File: config.mk
export PLATFORM = ihp-sg13g2
export DESIGN_NAME = ysyx_2022040010_wb_arb
export DESIGN_NICKNAME = d
export VERILOG_FILES = /design/src/rtl/ysyx_2022040010_wb_pkg.sv /design/src/rtl/ysyx_2022040010_wb_fifo.sv /design/src/rtl/ysyx_2022040010_wb_arb.sv
export SDC_FILE = /design/constraint.sdc
export NUM_CORES = 1
export LEC_CHECK = 0
export ABC_AREA = 1
export BUFFER_PORTS_ARGS = -buffer_cell sg13g2_buf_2
export CAP_MARGIN = 20
export CORE_ASPECT_RATIO = 1.5
export CORE_MARGIN = 18
export CORE_UTILIZATION = 45
export DETAILED_ROUTE_END_ITERATION = 6
export PLACE_DENSITY = 0.67
export SYNTH_ARGS = -nofsm -noshare
export SYNTH_HDL_FRONTEND = slang
export SYNTH_SLANG_ARGS = --single-unit
File: constraint.sdc
create_clock -name clk -period 4.7 [get_ports clk]
set_clock_uncertainty 0.1 [all_clocks]
set_input_delay 0.47 -clock clk [delete_from_list [all_inputs] [get_ports clk]]
set_output_delay 0.47 -clock clk [all_outputs]
set_load 0.01 [all_outputs]
File: src/rtl/ysyx_2022040010_wb_pkg.sv
// Shared types and sizing constants for the write-back arbiter.
// The entry layout is sized by WB_DATA_W / WB_ADDR_W. The arbiter's
// DATA_W / ADDR_W parameters default to these values.
package ysyx_2022040010_wb_pkg;

   localparam int WB_DATA_W       = 64;
   localparam int WB_ADDR_W       = 5;
   localparam int WB_FIFO_DEPTH   = 2;
   localparam int WB_STARVE_LIMIT = 8;
   localparam int WB_STALL_W      = 6;

   typedef struct packed {
      logic                 valid;
      logic [WB_ADDR_W-1:0] waddr;
      logic [WB_DATA_W-1:0] wdata;
   } wb_entry_t;

endpackage

File: src/rtl/ysyx_2022040010_wb_fifo.sv
// Two-entry queue of long-latency results waiting for a register file slot.
// An occupied entry can be invalidated in place by a younger write to the
// same register. It then stays queued until the arbiter drops it.
// With YSYX_WB_STATS_EN defined, the queue also reports how many entries
// one invalidate hit.
module ysyx_2022040010_wb_fifo
   import ysyx_2022040010_wb_pkg::*;
(
   input  logic                 clk,
   input  logic                 rst,
   input  logic                 push,
   input  logic [WB_ADDR_W-1:0] push_waddr,
   input  logic [WB_DATA_W-1:0] push_wdata,
   input  logic                 pop,
   input  logic                 inv,
   input  logic [WB_ADDR_W-1:0] inv_addr,
   output logic                 empty,
   output logic                 full,
   output logic                 head_valid,
   output logic                 head_hit,
   output logic [WB_ADDR_W-1:0] head_waddr,
   output logic [WB_DATA_W-1:0] head_wdata
`ifdef YSYX_WB_STATS_EN
   ,
   output logic [1:0]           inv_cnt
`endif
);

   wb_entry_t                mem [WB_FIFO_DEPTH];
   wb_entry_t                head;
   logic                     rd_ptr;
   logic                     wr_ptr;
   logic [1:0]               cnt;
   logic [WB_FIFO_DEPTH-1:0] occ;
   logic [WB_FIFO_DEPTH-1:0] hit;
   logic                     do_push;
   logic                     do_pop;

   assign empty      = (cnt == 2'd0);
   assign full       = (cnt == 2'd2);
   assign head       = mem[rd_ptr];
   assign head_valid = !empty && head.valid;
   assign head_waddr = head.waddr;
   assign head_wdata = head.wdata;
   assign head_hit   = hit[rd_ptr];
   assign do_pop     = pop && !empty;
   // A full queue still accepts a push when the head leaves in the same cycle.
   assign do_push    = push && (!full || do_pop);

`ifdef YSYX_WB_STATS_EN
   assign inv_cnt = {1'b0, hit[0]} + {1'b0, hit[1]};
`endif

   // Mark live slots and the live, still-valid ones an invalidate would hit.
   always_comb begin
      for (int i = 0; i < WB_FIFO_DEPTH; i++) begin
         occ[i] = full || (!empty && (rd_ptr == 1'(i)));
         hit[i] = inv && occ[i] && mem[i].valid && (mem[i].waddr == inv_addr);
      end
   end

   // Apply invalidates, push, pop and the occupancy update. Pointers wrap mod 2.
   always_ff @(posedge clk or posedge rst) begin
      if (rst) begin
         for (int i = 0; i < WB_FIFO_DEPTH; i++) begin
            mem[i] <= '0;
         end
         rd_ptr <= 1'b0;
         wr_ptr <= 1'b0;
         cnt    <= 2'd0;
      end else begin
         for (int i = 0; i < WB_FIFO_DEPTH; i++) begin
            if (hit[i]) begin
               mem[i].valid <= 1'b0;
            end
         end
         if (do_push) begin
            mem[wr_ptr] <= '{valid: 1'b1, waddr: push_waddr, wdata: push_wdata};
            wr_ptr      <= ~wr_ptr;
         end
         if (do_pop) begin
            rd_ptr <= ~rd_ptr;
         end
         cnt <= cnt + {1'b0, do_push} - {1'b0, do_pop};
      end
   end

endmodule

File: src/rtl/ysyx_2022040010_wb_arb.sv
// Write-back arbiter. It merges MEM-stage results with long-latency unit
// results onto the single register file write port.
// MEM writes win. LU results bypass when nothing is queued, and otherwise
// wait in a squashable 2-entry queue. A head that waits too long raises
// stallreq so that it can drain.
// Optional build macro YSYX_WB_STATS_EN adds the cnt_squash and cnt_starve
// counters.
module ysyx_2022040010_wb_arb
   import ysyx_2022040010_wb_pkg::*;
#(
   parameter int DATA_W       = WB_DATA_W,
   parameter int ADDR_W       = WB_ADDR_W,
   parameter int STARVE_LIMIT = WB_STARVE_LIMIT
) (
   input  logic                  clk,
   input  logic                  rst,
   input  logic [WB_STALL_W-1:0] stall,
   input  logic                  mem_we,
   input  logic [ADDR_W-1:0]     mem_waddr,
   input  logic [DATA_W-1:0]     mem_wdata,
   input  logic                  lu_valid,
   output logic                  lu_ready,
   input  logic [ADDR_W-1:0]     lu_waddr,
   input  logic [DATA_W-1:0]     lu_wdata,
   output logic                  we,
   output logic [ADDR_W-1:0]     waddr,
   output logic [DATA_W-1:0]     wdata,
   output logic                  stallreq
`ifdef YSYX_WB_STATS_EN
   ,
   output logic [31:0]           cnt_squash,
   output logic [31:0]           cnt_starve
`endif
);

   localparam int SW = $clog2(STARVE_LIMIT + 1);

   logic              run;
   logic              mem_hit;
   logic              lu_xfer;
   logic              sel_mem;
   logic              sel_pop;
   logic              sel_byp;
   logic              lu_squash;
   logic              fifo_push;
   logic              fifo_pop;
   logic              empty;
   logic              full;
   logic              head_valid;
   logic              head_hit;
   logic [ADDR_W-1:0] head_waddr;
   logic [DATA_W-1:0] head_wdata;
   logic [SW-1:0]     starve_cnt;
   logic              unused_stall;

   // Only bit 3 of the stall bus concerns this stage.
   assign unused_stall = ^{stall[5:4], stall[2:0]};

   assign run      = !stall[3];
   assign mem_hit  = mem_we && (mem_waddr != '0);
   assign lu_ready = !full && !rst;
   assign lu_xfer  = lu_valid && lu_ready;

   // Priority: MEM capture, then a valid queue head, then the LU bypass.
   assign sel_mem   = run && mem_hit;
   assign sel_pop   = run && !mem_hit && head_valid;
   assign sel_byp   = run && !mem_hit && empty && lu_valid;
   // The LU result is older than a MEM write to the same register, so it dies.
   assign lu_squash = sel_mem && lu_xfer && (lu_waddr == mem_waddr);
   assign fifo_push = lu_xfer && !sel_byp && !lu_squash && (lu_waddr != '0);
   // An invalidated head leaves on any running cycle without using the port.
   assign fifo_pop  = run && !empty && (sel_pop || !head_valid);

`ifdef YSYX_WB_STATS_EN
   logic [1:0]  inv_cnt;
   logic [1:0]  sq_cnt;
   logic [32:0] sq_sum;
`endif

   ysyx_2022040010_wb_fifo u_fifo (
      .clk        (clk),
      .rst        (rst),
      .push       (fifo_push),
      .push_waddr (lu_waddr),
      .push_wdata (lu_wdata),
      .pop        (fifo_pop),
      .inv        (sel_mem),
      .inv_addr   (mem_waddr),
      .empty      (empty),
      .full       (full),
      .head_valid (head_valid),
      .head_hit   (head_hit),
      .head_waddr (head_waddr),
      .head_wdata (head_wdata)
`ifdef YSYX_WB_STATS_EN
      ,
      .inv_cnt    (inv_cnt)
`endif
   );

   // Register the selected write. While stalled, everything holds.
   always_ff @(posedge clk or posedge rst) begin
      if (rst) begin
         we    <= 1'b0;
         waddr <= '0;
         wdata <= '0;
      end else if (run) begin
         if (sel_mem) begin
            we    <= 1'b1;
            waddr <= mem_waddr;
            wdata <= mem_wdata;
         end else if (sel_pop) begin
            we    <= 1'b1;
            waddr <= head_waddr;
            wdata <= head_wdata;
         end else if (sel_byp) begin
            we    <= (lu_waddr != '0);
            waddr <= lu_waddr;
            wdata <= lu_wdata;
         end else begin
            we <= 1'b0;
         end
      end
   end

   // Count the running cycles that a valid head is passed over.
   always_ff @(posedge clk or posedge rst) begin
      if (rst) begin
         starve_cnt <= '0;
      end else if (run) begin
         if (empty || fifo_pop || head_hit) begin
            starve_cnt <= '0;
         end else if (head_valid && (starve_cnt != SW'(STARVE_LIMIT))) begin
            starve_cnt <= starve_cnt + SW'(1);
         end
      end
   end

   assign stallreq = (starve_cnt >= SW'(STARVE_LIMIT));

`ifdef YSYX_WB_STATS_EN
   assign sq_cnt = inv_cnt + {1'b0, lu_squash};
   assign sq_sum = {1'b0, cnt_squash} + {31'b0, sq_cnt};

   // Saturating event counters for squashes and starvation cycles.
   always_ff @(posedge clk or posedge rst) begin
      if (rst) begin
         cnt_squash <= '0;
         cnt_starve <= '0;
      end else begin
         cnt_squash <= sq_sum[32] ? '1 : sq_sum[31:0];
         if (stallreq && (cnt_starve != '1)) begin
            cnt_starve <= cnt_starve + 32'd1;
         end
      end
   end
`endif

endmodule

==> results.toml, run 1 <==
[status]
status = "finished, final reports clean"

[routing]
wl_per_cell_um = 24.1
routed.top_layer = "Metal4"
drtAntennaViolNets = 0
route.metal4.wl_um = 749
drt_iter0_drc = 416
vias_per_cell = 5.73
vias = 9512
drc_errors = 0
routed_wl_um = 40100
wl_metal2_um = 22400
dr.pass1.iters = 4
dr_wl_metal3_um = 16900

[global_routing]
antenna_found_initial = 0
grt_pass1_wl_um = 62700
overflow = 0
grt_max_degree = 9
grt_pass1_vias = 9810
track_usage = 0.0828

[sta]
drv_fanout = 0
hold_viol_final = 0
report.final.slew_viol_count = 0
whs_ps = 185
slew_headroom = 0.850
tightest_slew_ps = 376
setup_tns_ps = 0
timing.final.crit_period_ps = 2610
setup_viol = 0
rsz0062_at_grt = "false"
min_period_over_period = 0.555
fmax_mhz = 383
setup_ws_ps = 2090

[finish]
final_cells = 1660
layout_common_cells = "267 x nand2_1, 218 x dfrbpq_1, 215 x buf_2, 192 x a21oi_1, 162 x buf_1"
fin_nets = 1809
layout_commonest_cell = "nand2_1"
drive_gt1_frac = 0.160
final_util = 0.521
area_growth_pct = 14.7
n_antenna_cell = 0

[worst_setup_path]
worst-path-max-fanout = 8
cp.required_ps = 4760
worstPathArrival_ps = 2670
critPathCaptureType = "register"
crit_type = "input pin to register"
crit_path_start_kind = "input pin"

[placed_design]
dp.cells = 1626
dp_hpwl_um = 31700
dpl_worst_slack_ps = 1820
port_buffers = 214
place.gp.congestion = 0.516

[clocking]
root_buffer = "buf_8"
cts_setup_buffers = 0
clock_path_buffers = 3
path_clk_slew_ps = 30
clkSinkCount = 218
clk_latency_ps = 300
cts_tree = "built"
htreeDepth = 2
ctsResizeCount = 0
holdBufCountCts = 0
cts-buffers-inserted = 33

[logic_synthesis]
synth_top_area_frac = 0.518
syn_area_sq_um = 20600
ys_ff_latch = 218
synth_comb_area_leader = "compound AO/OA/AOI/OAI gates"
yosys.area_share.xor_xnor = 0.0120
synthSimpleGateAreaFrac = 0.168
avgSynthCellArea_sq_um = 15.3
synthMuxAreaShare = 0.000879
synth_largest_area_cell = "dfrbpq_1"
ys_warn_count = 1
synth_compound_area_frac = 0.185
synth_nets = 1496
ys_types = 27
synth_area_leaders = "dfrbpq_1 52%, nand2_1 9.4%, a21oi_1 8.4%"
synth-seq-area-share = 0.518
synth_cells = 1348

[floorplanning]
die-width_um = 211
ios = 220
core_area_sq_um = 45400
num_rows = 69
taps = 0
die_y_um = 298
die_area_sq_um = 62900
start_util = 0.454

[min_path]
hold_class = "register to register"

[power_and_ir_drop]
p_leak_nw = 1490
peakVddDrop_mv = 4.55
power_density_nw_per_um2 = 306

[run]
maxCapViolCount = 0
==> worst paths after layout <==
check,slack (ps),start,cells after the start,to
setup reg to reg,2200,u_fifo.rd_ptr,13,wdata[39]
hold / removal,180,u_fifo.mem[111],2,u_fifo.mem[111]
max in group asynchronous,2950,rst,7,wdata[31]
setup / recovery,2090,mem_waddr[1],14,u_fifo.mem[115]
hold reg to reg,180,u_fifo.mem[111],2,u_fifo.mem[111]
min in group asynchronous,350,rst,2,starve_cnt[3]
==> cell usage after synthesis <==
master and number:
a21oi_1 192, inv_4 1, nor2b_2 1, nand2_2 6, o21ai_1 154, nor2_2 2
inv_1 156, nand4_1 4, xor2_1 6, nor2b_1 67, nor2_1 69, buf_2 23
buf_8 35, nand2_1 267, nand2b_1 3, buf_4 15, inv_2 3, xnor2_1 11
a22oi_1 63, nand3_1 19, buf_1 24, mux2_1 1, nor4_1 1, dfrbpq_1 218
nor3_2 3, buf_16 2, nor3_1 2
==> through the flow <==
step	area, sq um	power (mW)
floorplan	20600	5.29
global placement	22200	5.72
detailed placement	22200	5.78
CTS	23700	7.30
global route	23700	7.65
finish	23700	7.25
==> metal layers <==
layer / global-route usage / vias to the layer above
Metal1: - / 5170
Metal2: 0.214 / 4233
Metal3: 0.127 / 109
Metal4: 0 / 0
Metal5: 0 / -
==> critical path, cell delays in order <==
cell	delay (ps)
buf_2	110
nor2_2	50
nand3_1	70
nand3_1	330
nor4_1	260
nor3_2	160
nand2_2	120
buf_1	210
buf_1	210
buf_1	170
buf_1	180
buf_1	190
nand2_1	80
o21ai_1	40
==> state kept, by name, summed over array words and instances (netlist names) <==
name / flops
u_fifo.wr_ptr: 1
u_fifo.cnt: 2
u_fifo.rd_ptr: 1
u_fifo.mem: 140
wdata: 64
waddr: 5
starve_cnt: 4
we: 1
==> report_power, final <==
part,switching [mW],internal (mW),total (mW)
Clock,0.529,0.969,1.50
Sequential,0.273,3.67,3.94
Combinational,1.04,0.772,1.81
==> final cells by class <==
type	instances	area, sq um
fillers	2645	21800
multi-input cells	871	7560
inverters	160	882
flip-flops and latches	218	10700
clock buffers	34	1430
repair buffers	377	3130
==> cells by family (layout without fill, tap and decap cells) <==
group | Yosys count | after routing
compound gates | 409 | 409
simple gates | 444 | 444
flops | 218 | 218
buf+inv | 259 | 571
xor+xnor | 17 | 17
mux | 1 | 1
Power figures use the tool's default switching activity.
==> inputs of run 2 (changes only) <==
- PLACE_DENSITY: 0.67 -> 0.65
- clock period: 4.7 -> 2.5 ns (I/O delays scaled with it)
==> run 2 against run 1 <==
  * Flip-flop and latch count unchanged
  * Clock power is 87% higher
  * Worst hold slack got worse by 140 ps
  * Via count grew 1.1%
  * Die area is the same
==> results.toml, run 2 (synthesis gave the netlist of run 1 again) <==
[clocking]
clock_path_buffers = 3
htreeDepth = 2
clk_latency_ps = 300
cts_setup_buffers = 0
path_clk_slew_ps = 30
ctsResizeCount = 0
root_buffer = "buf_8"
holdBufCountCts = 0
cts-buffers-inserted = 33
cts_tree = "built"
clkSinkCount = 218

[finish]
fin_nets = 1826
top_regs = "u_fifo.mem: 140 flops, wdata: 64 flops, waddr: 5 flops"
design_area_sq_um = 23900
final_util = 0.526
n_antenna_cell = 0
regMostFlops = "u_fifo.mem"
layout_commonest_cell = "nand2_1"
largest_reg_flops = 140
area_growth_pct = 15.8
drive_gt1_frac = 0.168
layout_common_cells = "267 x nand2_1, 226 x buf_2, 218 x dfrbpq_1, 192 x a21oi_1, 163 x buf_1"

[placed_design]
dpl_worst_slack_ps = 468
place.gp.congestion = 0.520
port_buffers = 214
place_area_sq_um = 22500
dp_hpwl_um = 32600

[worst_setup_path]
slowest_stage = "nor2b_2"
crit_type = "register to register"
critPathCaptureType = "register"
cp_top_family = "buffers and inverters"
cp.required_ps = 2570
worstPathArrival_ps = 2020
critPathMostFrequentCell = "buf_1"
worst-path-max-fanout = 8
path_cells = "inv_2 > nand2_2 > nand2_2 > o21ai_1 > nor2b_2 > buf_1 > buf_1 > buf_1 > nor2_1 > a21oi_1 > nand2_1 > a22oi_1"
crit_path_start_kind = "register"
crit_buf_inv = 4
max_stage_delay_ps = 290

[floorplanning]
die_area_sq_um = 62900
num_rows = 69
ios = 220
taps = 0
core_area_sq_um = 45400
die-width_um = 211
die_y_um = 298
start_util = 0.454

[global_routing]
grt_max_degree = 9
antenna_found_initial = 0
track_usage = 0.0860
overflow = 0
grt_pass1_vias = 10000
grt_pass1_wl_um = 64600

[power_and_ir_drop]
p_total_mw = 13.7
p_leak_nw = 1470
peakVddDrop_mv = 8.17
power_density_nw_per_um2 = 573

[sta]
slew_headroom = 0.896
rsz0062_at_grt = "false"
setup_tns_ps = 0
report.final.slew_viol_count = 0
fmax_mhz = 512
drv_fanout = 0
timing.final.crit_period_ps = 1950
setup_ws_ps = 547
setup_viol = 0
min_period_over_period = 0.781
hold_viol_final = 0
tightest_slew_ps = 262

[routing]
vias_per_cell = 5.73
wl_per_cell_um = 24.6
dr.pass1.iters = 4
drtAntennaViolNets = 0
drt_iter0_drc = 389
routed_wl_um = 41200
vias = 9617
drc_errors = 0

[min_path]
hold_class = "input pin to register"

[status]
status = "finished, final reports clean"

[run]
maxCapViolCount = 0
-- run 2: cell count changes in the layout (fill, tap and decap cells not counted) --
cell and change:
buf_1 +1, buf_2 +11, buf_4 +1, buf_8 +4, inv_1 -1, inv_2 +1
-- run 2: worst paths after layout --
| kind | to | slack, ps | startpoint | depth (start not counted) |
|---|---|---|---|---|
| min in group asynchronous | u_fifo.mem[47] | 160 | rst | 2 |
| max in group asynchronous | wdata[20] | 1370 | rst | 6 |
| max reg2reg | wdata[50] | 550 | u_fifo.cnt[0] | 12 |
| min | u_fifo.mem[19] | 50 | lu_wdata[19] | 3 |
| min reg2reg | u_fifo.mem[127] | 180 | u_fifo.mem[127] | 2 |
| max | wdata[50] | 550 | u_fifo.cnt[0] | 12 |
-- run 2: final cells by class --
| class | instances | area (sq um) |
|---|---|---|
| fillers | 2697 | 21500 |
| flip-flops and latches | 218 | 10700 |
| multi-input cells | 871 | 7560 |
| repair buffers | 394 | 3340 |
| clock buffers | 34 | 1430 |
| inverters | 160 | 884 |
-- run 2: where the power goes --
group | internal (mW) | switching, mW | total [mW]
clock network | 1.82 | 0.988 | 2.81
logic | 1.49 | 1.97 | 3.46
registers | 6.90 | 0.515 | 7.42
-- run 2: worst reg2reg max path: cells and delay by family, from the launching register on --
kind                   cells  stage delay, ps
buffers and inverters      4             660
AOI/OAI and AO/OA          3             310
and+or+nand+nor            5             570
DFF                        1             220
-- run 2: through the flow --
step / instances / hold slack [ps]
final: 1677 / 49.0
after global routing: 1677 / 17.2
after CTS: 1677 / 23.2
after detailed placement: 1643 / 179
after global placement: 1643 / 175
after floorplan: 1348 / 165
-- run 2: routing by layer --
metal	track usage	vias to the layer above	wire (um)
Metal3	0.133	117	17700
Metal5	0	-	0
Metal4	0	0	477
Metal1	-	5210	-
Metal2	0.220	4290	23000
==> inputs of run 3 (changes only) <==
- clock period: 2.5 -> 2.01 ns (I/O delays scaled with it)
==> run 3 against run 2 <==
  * First-iteration DRC count rose by 35%
  * Register-to-register slack got worse by 300 ps
  * Design area up 8.8%
  * Sequential power rose by 24%
  * Wire length up 4.1%
  * Non-clock buffer count grew 121
  * Global-route usage is 0.32 points higher
  * Critical endpoint is now wdata[40]
  * Highest routed layer unchanged
==> results.toml, run 3 (synthesis gave the netlist of run 1 again) <==
[routing]
wl_metal2_um = 23100
routed_wl_um = 42900
wl_per_cell_um = 23.8
drc_errors = 0
route.metal4.wl_um = 869
vias = 10200
vias_per_cell = 5.66
drt_iter0_drc = 524
dr.pass1.iters = 5
drtAntennaViolNets = 0
dr_wl_metal3_um = 18900
routed.top_layer = "Metal4"

[finish]
layout_common_cells = "267 x nand2_1, 243 x buf_2, 218 x dfrbpq_1, 192 x a21oi_1, 155 x inv_1"
regMostFlops = "u_fifo.mem"
fillers = 2472
drive_gt1_frac = 0.175
area_growth_pct = 26.0
largest_reg_flops = 140
n_antenna_cell = 0
layout_commonest_cell = "nand2_1"
multi_input_area_sq_um = 7560
regArea_sq_um = 10700
fin_nets = 1947
top_regs = "u_fifo.mem: 140 flops, wdata: 64 flops, waddr: 5 flops"

[worst_setup_path]
critPathMostFrequentCell = "buf_2"
cp_top_family = "buffers and inverters"
ff2ff_path_depth = 11
critPathCapture = "wdata[40]"
worstPathArrival_ps = 1840
critPathCaptureType = "register"
max_stage_delay_ps = 350
worst-path-max-fanout = 8
path_cells = "dlygate4sd3_1 > buf_2 > inv_1 > nand3_1 > buf_2 > buf_2 > buf_1 > buf_1 > nand3_1 > a22oi_1"
crit-reg2reg-launch = "u_fifo.cnt[0]"
r2r-end = "wdata[44]"
cp.required_ps = 2090
crit_buf_inv = 7
crit_cells = 10
crit_type = "input pin to register"
slowest_stage = "dlygate4sd3_1"
crit_path_start_kind = "input pin"
reg2reg_slack_ps = 240
crit_start = "stall[3]"

[sta]
slew_headroom = 0.897
tightest_slew_ps = 257
timing.final.crit_period_ps = 1770
fmax_mhz = 566
setup_viol = 0
hold_viol_final = 0
drv_fanout = 0
whs_ps = 14.5
setup_tns_ps = 0
report.final.slew_viol_count = 0
setup_ws_ps = 243
rsz0062_at_grt = "false"
min_period_over_period = 0.879

[placed_design]
port_buffers = 214
place.gp.congestion = 0.521
dpl_worst_slack_ps = 171
dp_hpwl_um = 32500

[clocking]
root_buffer = "buf_8"
cts_tree = "built"
path_clk_slew_ps = 30
ctsResizeCount = 0
cts-buffers-inserted = 33
clkSinkCount = 218
htreeDepth = 2
clock_path_buffers = 3
clk_latency_ps = 300
cts_setup_buffers = 0

[floorplanning]
taps = 0
die_area_sq_um = 62900
die_y_um = 298
core_area_sq_um = 45400
ios = 220
num_rows = 69
die-width_um = 211
start_util = 0.454

[power_and_ir_drop]
power_density_nw_per_um2 = 668
p_leak_nw = 1400
peakVddDrop_mv = 5.59

[run]
maxCapViolCount = 0

[global_routing]
overflow = 0
grt_max_degree = 9
track_usage = 0.0893
antenna_found_initial = 0
grt_pass1_vias = 10500
grt_pass1_wl_um = 67400

[status]
status = "finished, final reports clean"

[min_path]
hold_class = "input pin to register"
## run 3: cell count changes in the layout (fill, tap and decap cells not counted), sizes merged
cell and delta:
dlygate4sd3 +104, buf +17
## run 3: worst min path at each step
stage	start	endpoint	slack (ps)	cells after the start
2_1_floorplan	u_fifo.mem[70]	u_fifo.mem[70]	160	2
3_3_place_gp	u_fifo.mem[129]	u_fifo.mem[129]	170	2
3_5_place_dp	u_fifo.mem[72]	u_fifo.mem[72]	180	2
4_1_cts	lu_wdata[23]	u_fifo.mem[23]	0.2	3
5_1_grt	lu_wdata[46]	u_fifo.mem[46]	1	3
6_report	lu_wdata[26]	u_fifo.mem[96]	10	3
## run 3: cell type report
type / instances / share of cell area
clock buffers: 34 / 0.0551
flip-flops and latches: 218 / 0.411
repair buffers: 515 / 0.209
inverters: 160 / 0.0341
multi-input cells: 871 / 0.291
## run 3: power breakdown
| group | switching (mW) | internal [mW] |
|---|---|---|
| combinational | 2.52 | 2.10 |
| clock | 1.26 | 2.27 |
| sequential | 0.641 | 8.58 |
| total | 4.42 | 12.9 |
## run 3: worst reg2reg max path: cells and delay by family (launching register included)
kind            cells  stage delay [ps]
flops               1              220
buf+inv             4              470
simple gates        5              580
compound gates      2              260
## run 3: timing repair
item                                    in CTS  in global routing
endpoints found under the setup margin       0                  0
endpoints found under the hold margin      141                  3
hold buffers                               102                  2
## run 3: metal layers
layer | global-route usage | vias up
Metal1 | - | 5462
Metal2 | 0.226 | 4574
Metal3 | 0.140 | 140
Metal4 | 0 | 0
Metal5 | 0 | -
## run 3: per-stage QoR
| stage | total power, mW | std cells | utilization | instance area, sq um |
|---|---|---|---|---|
| 2_1_floorplan | 12.3 | 1348 | - | 20600 |
| 3_3_place_gp | 13.6 | 1660 | 0.503 | 22900 |
| 3_5_place_dp | 13.8 | 1660 | 0.503 | 22900 |
| 4_1_cts | 17.4 | 1796 | 0.571 | 26000 |
| 5_1_grt | 18.3 | 1798 | 0.572 | 26000 |
| 6_report | 17.4 | 1798 | 0.572 | 26000 |
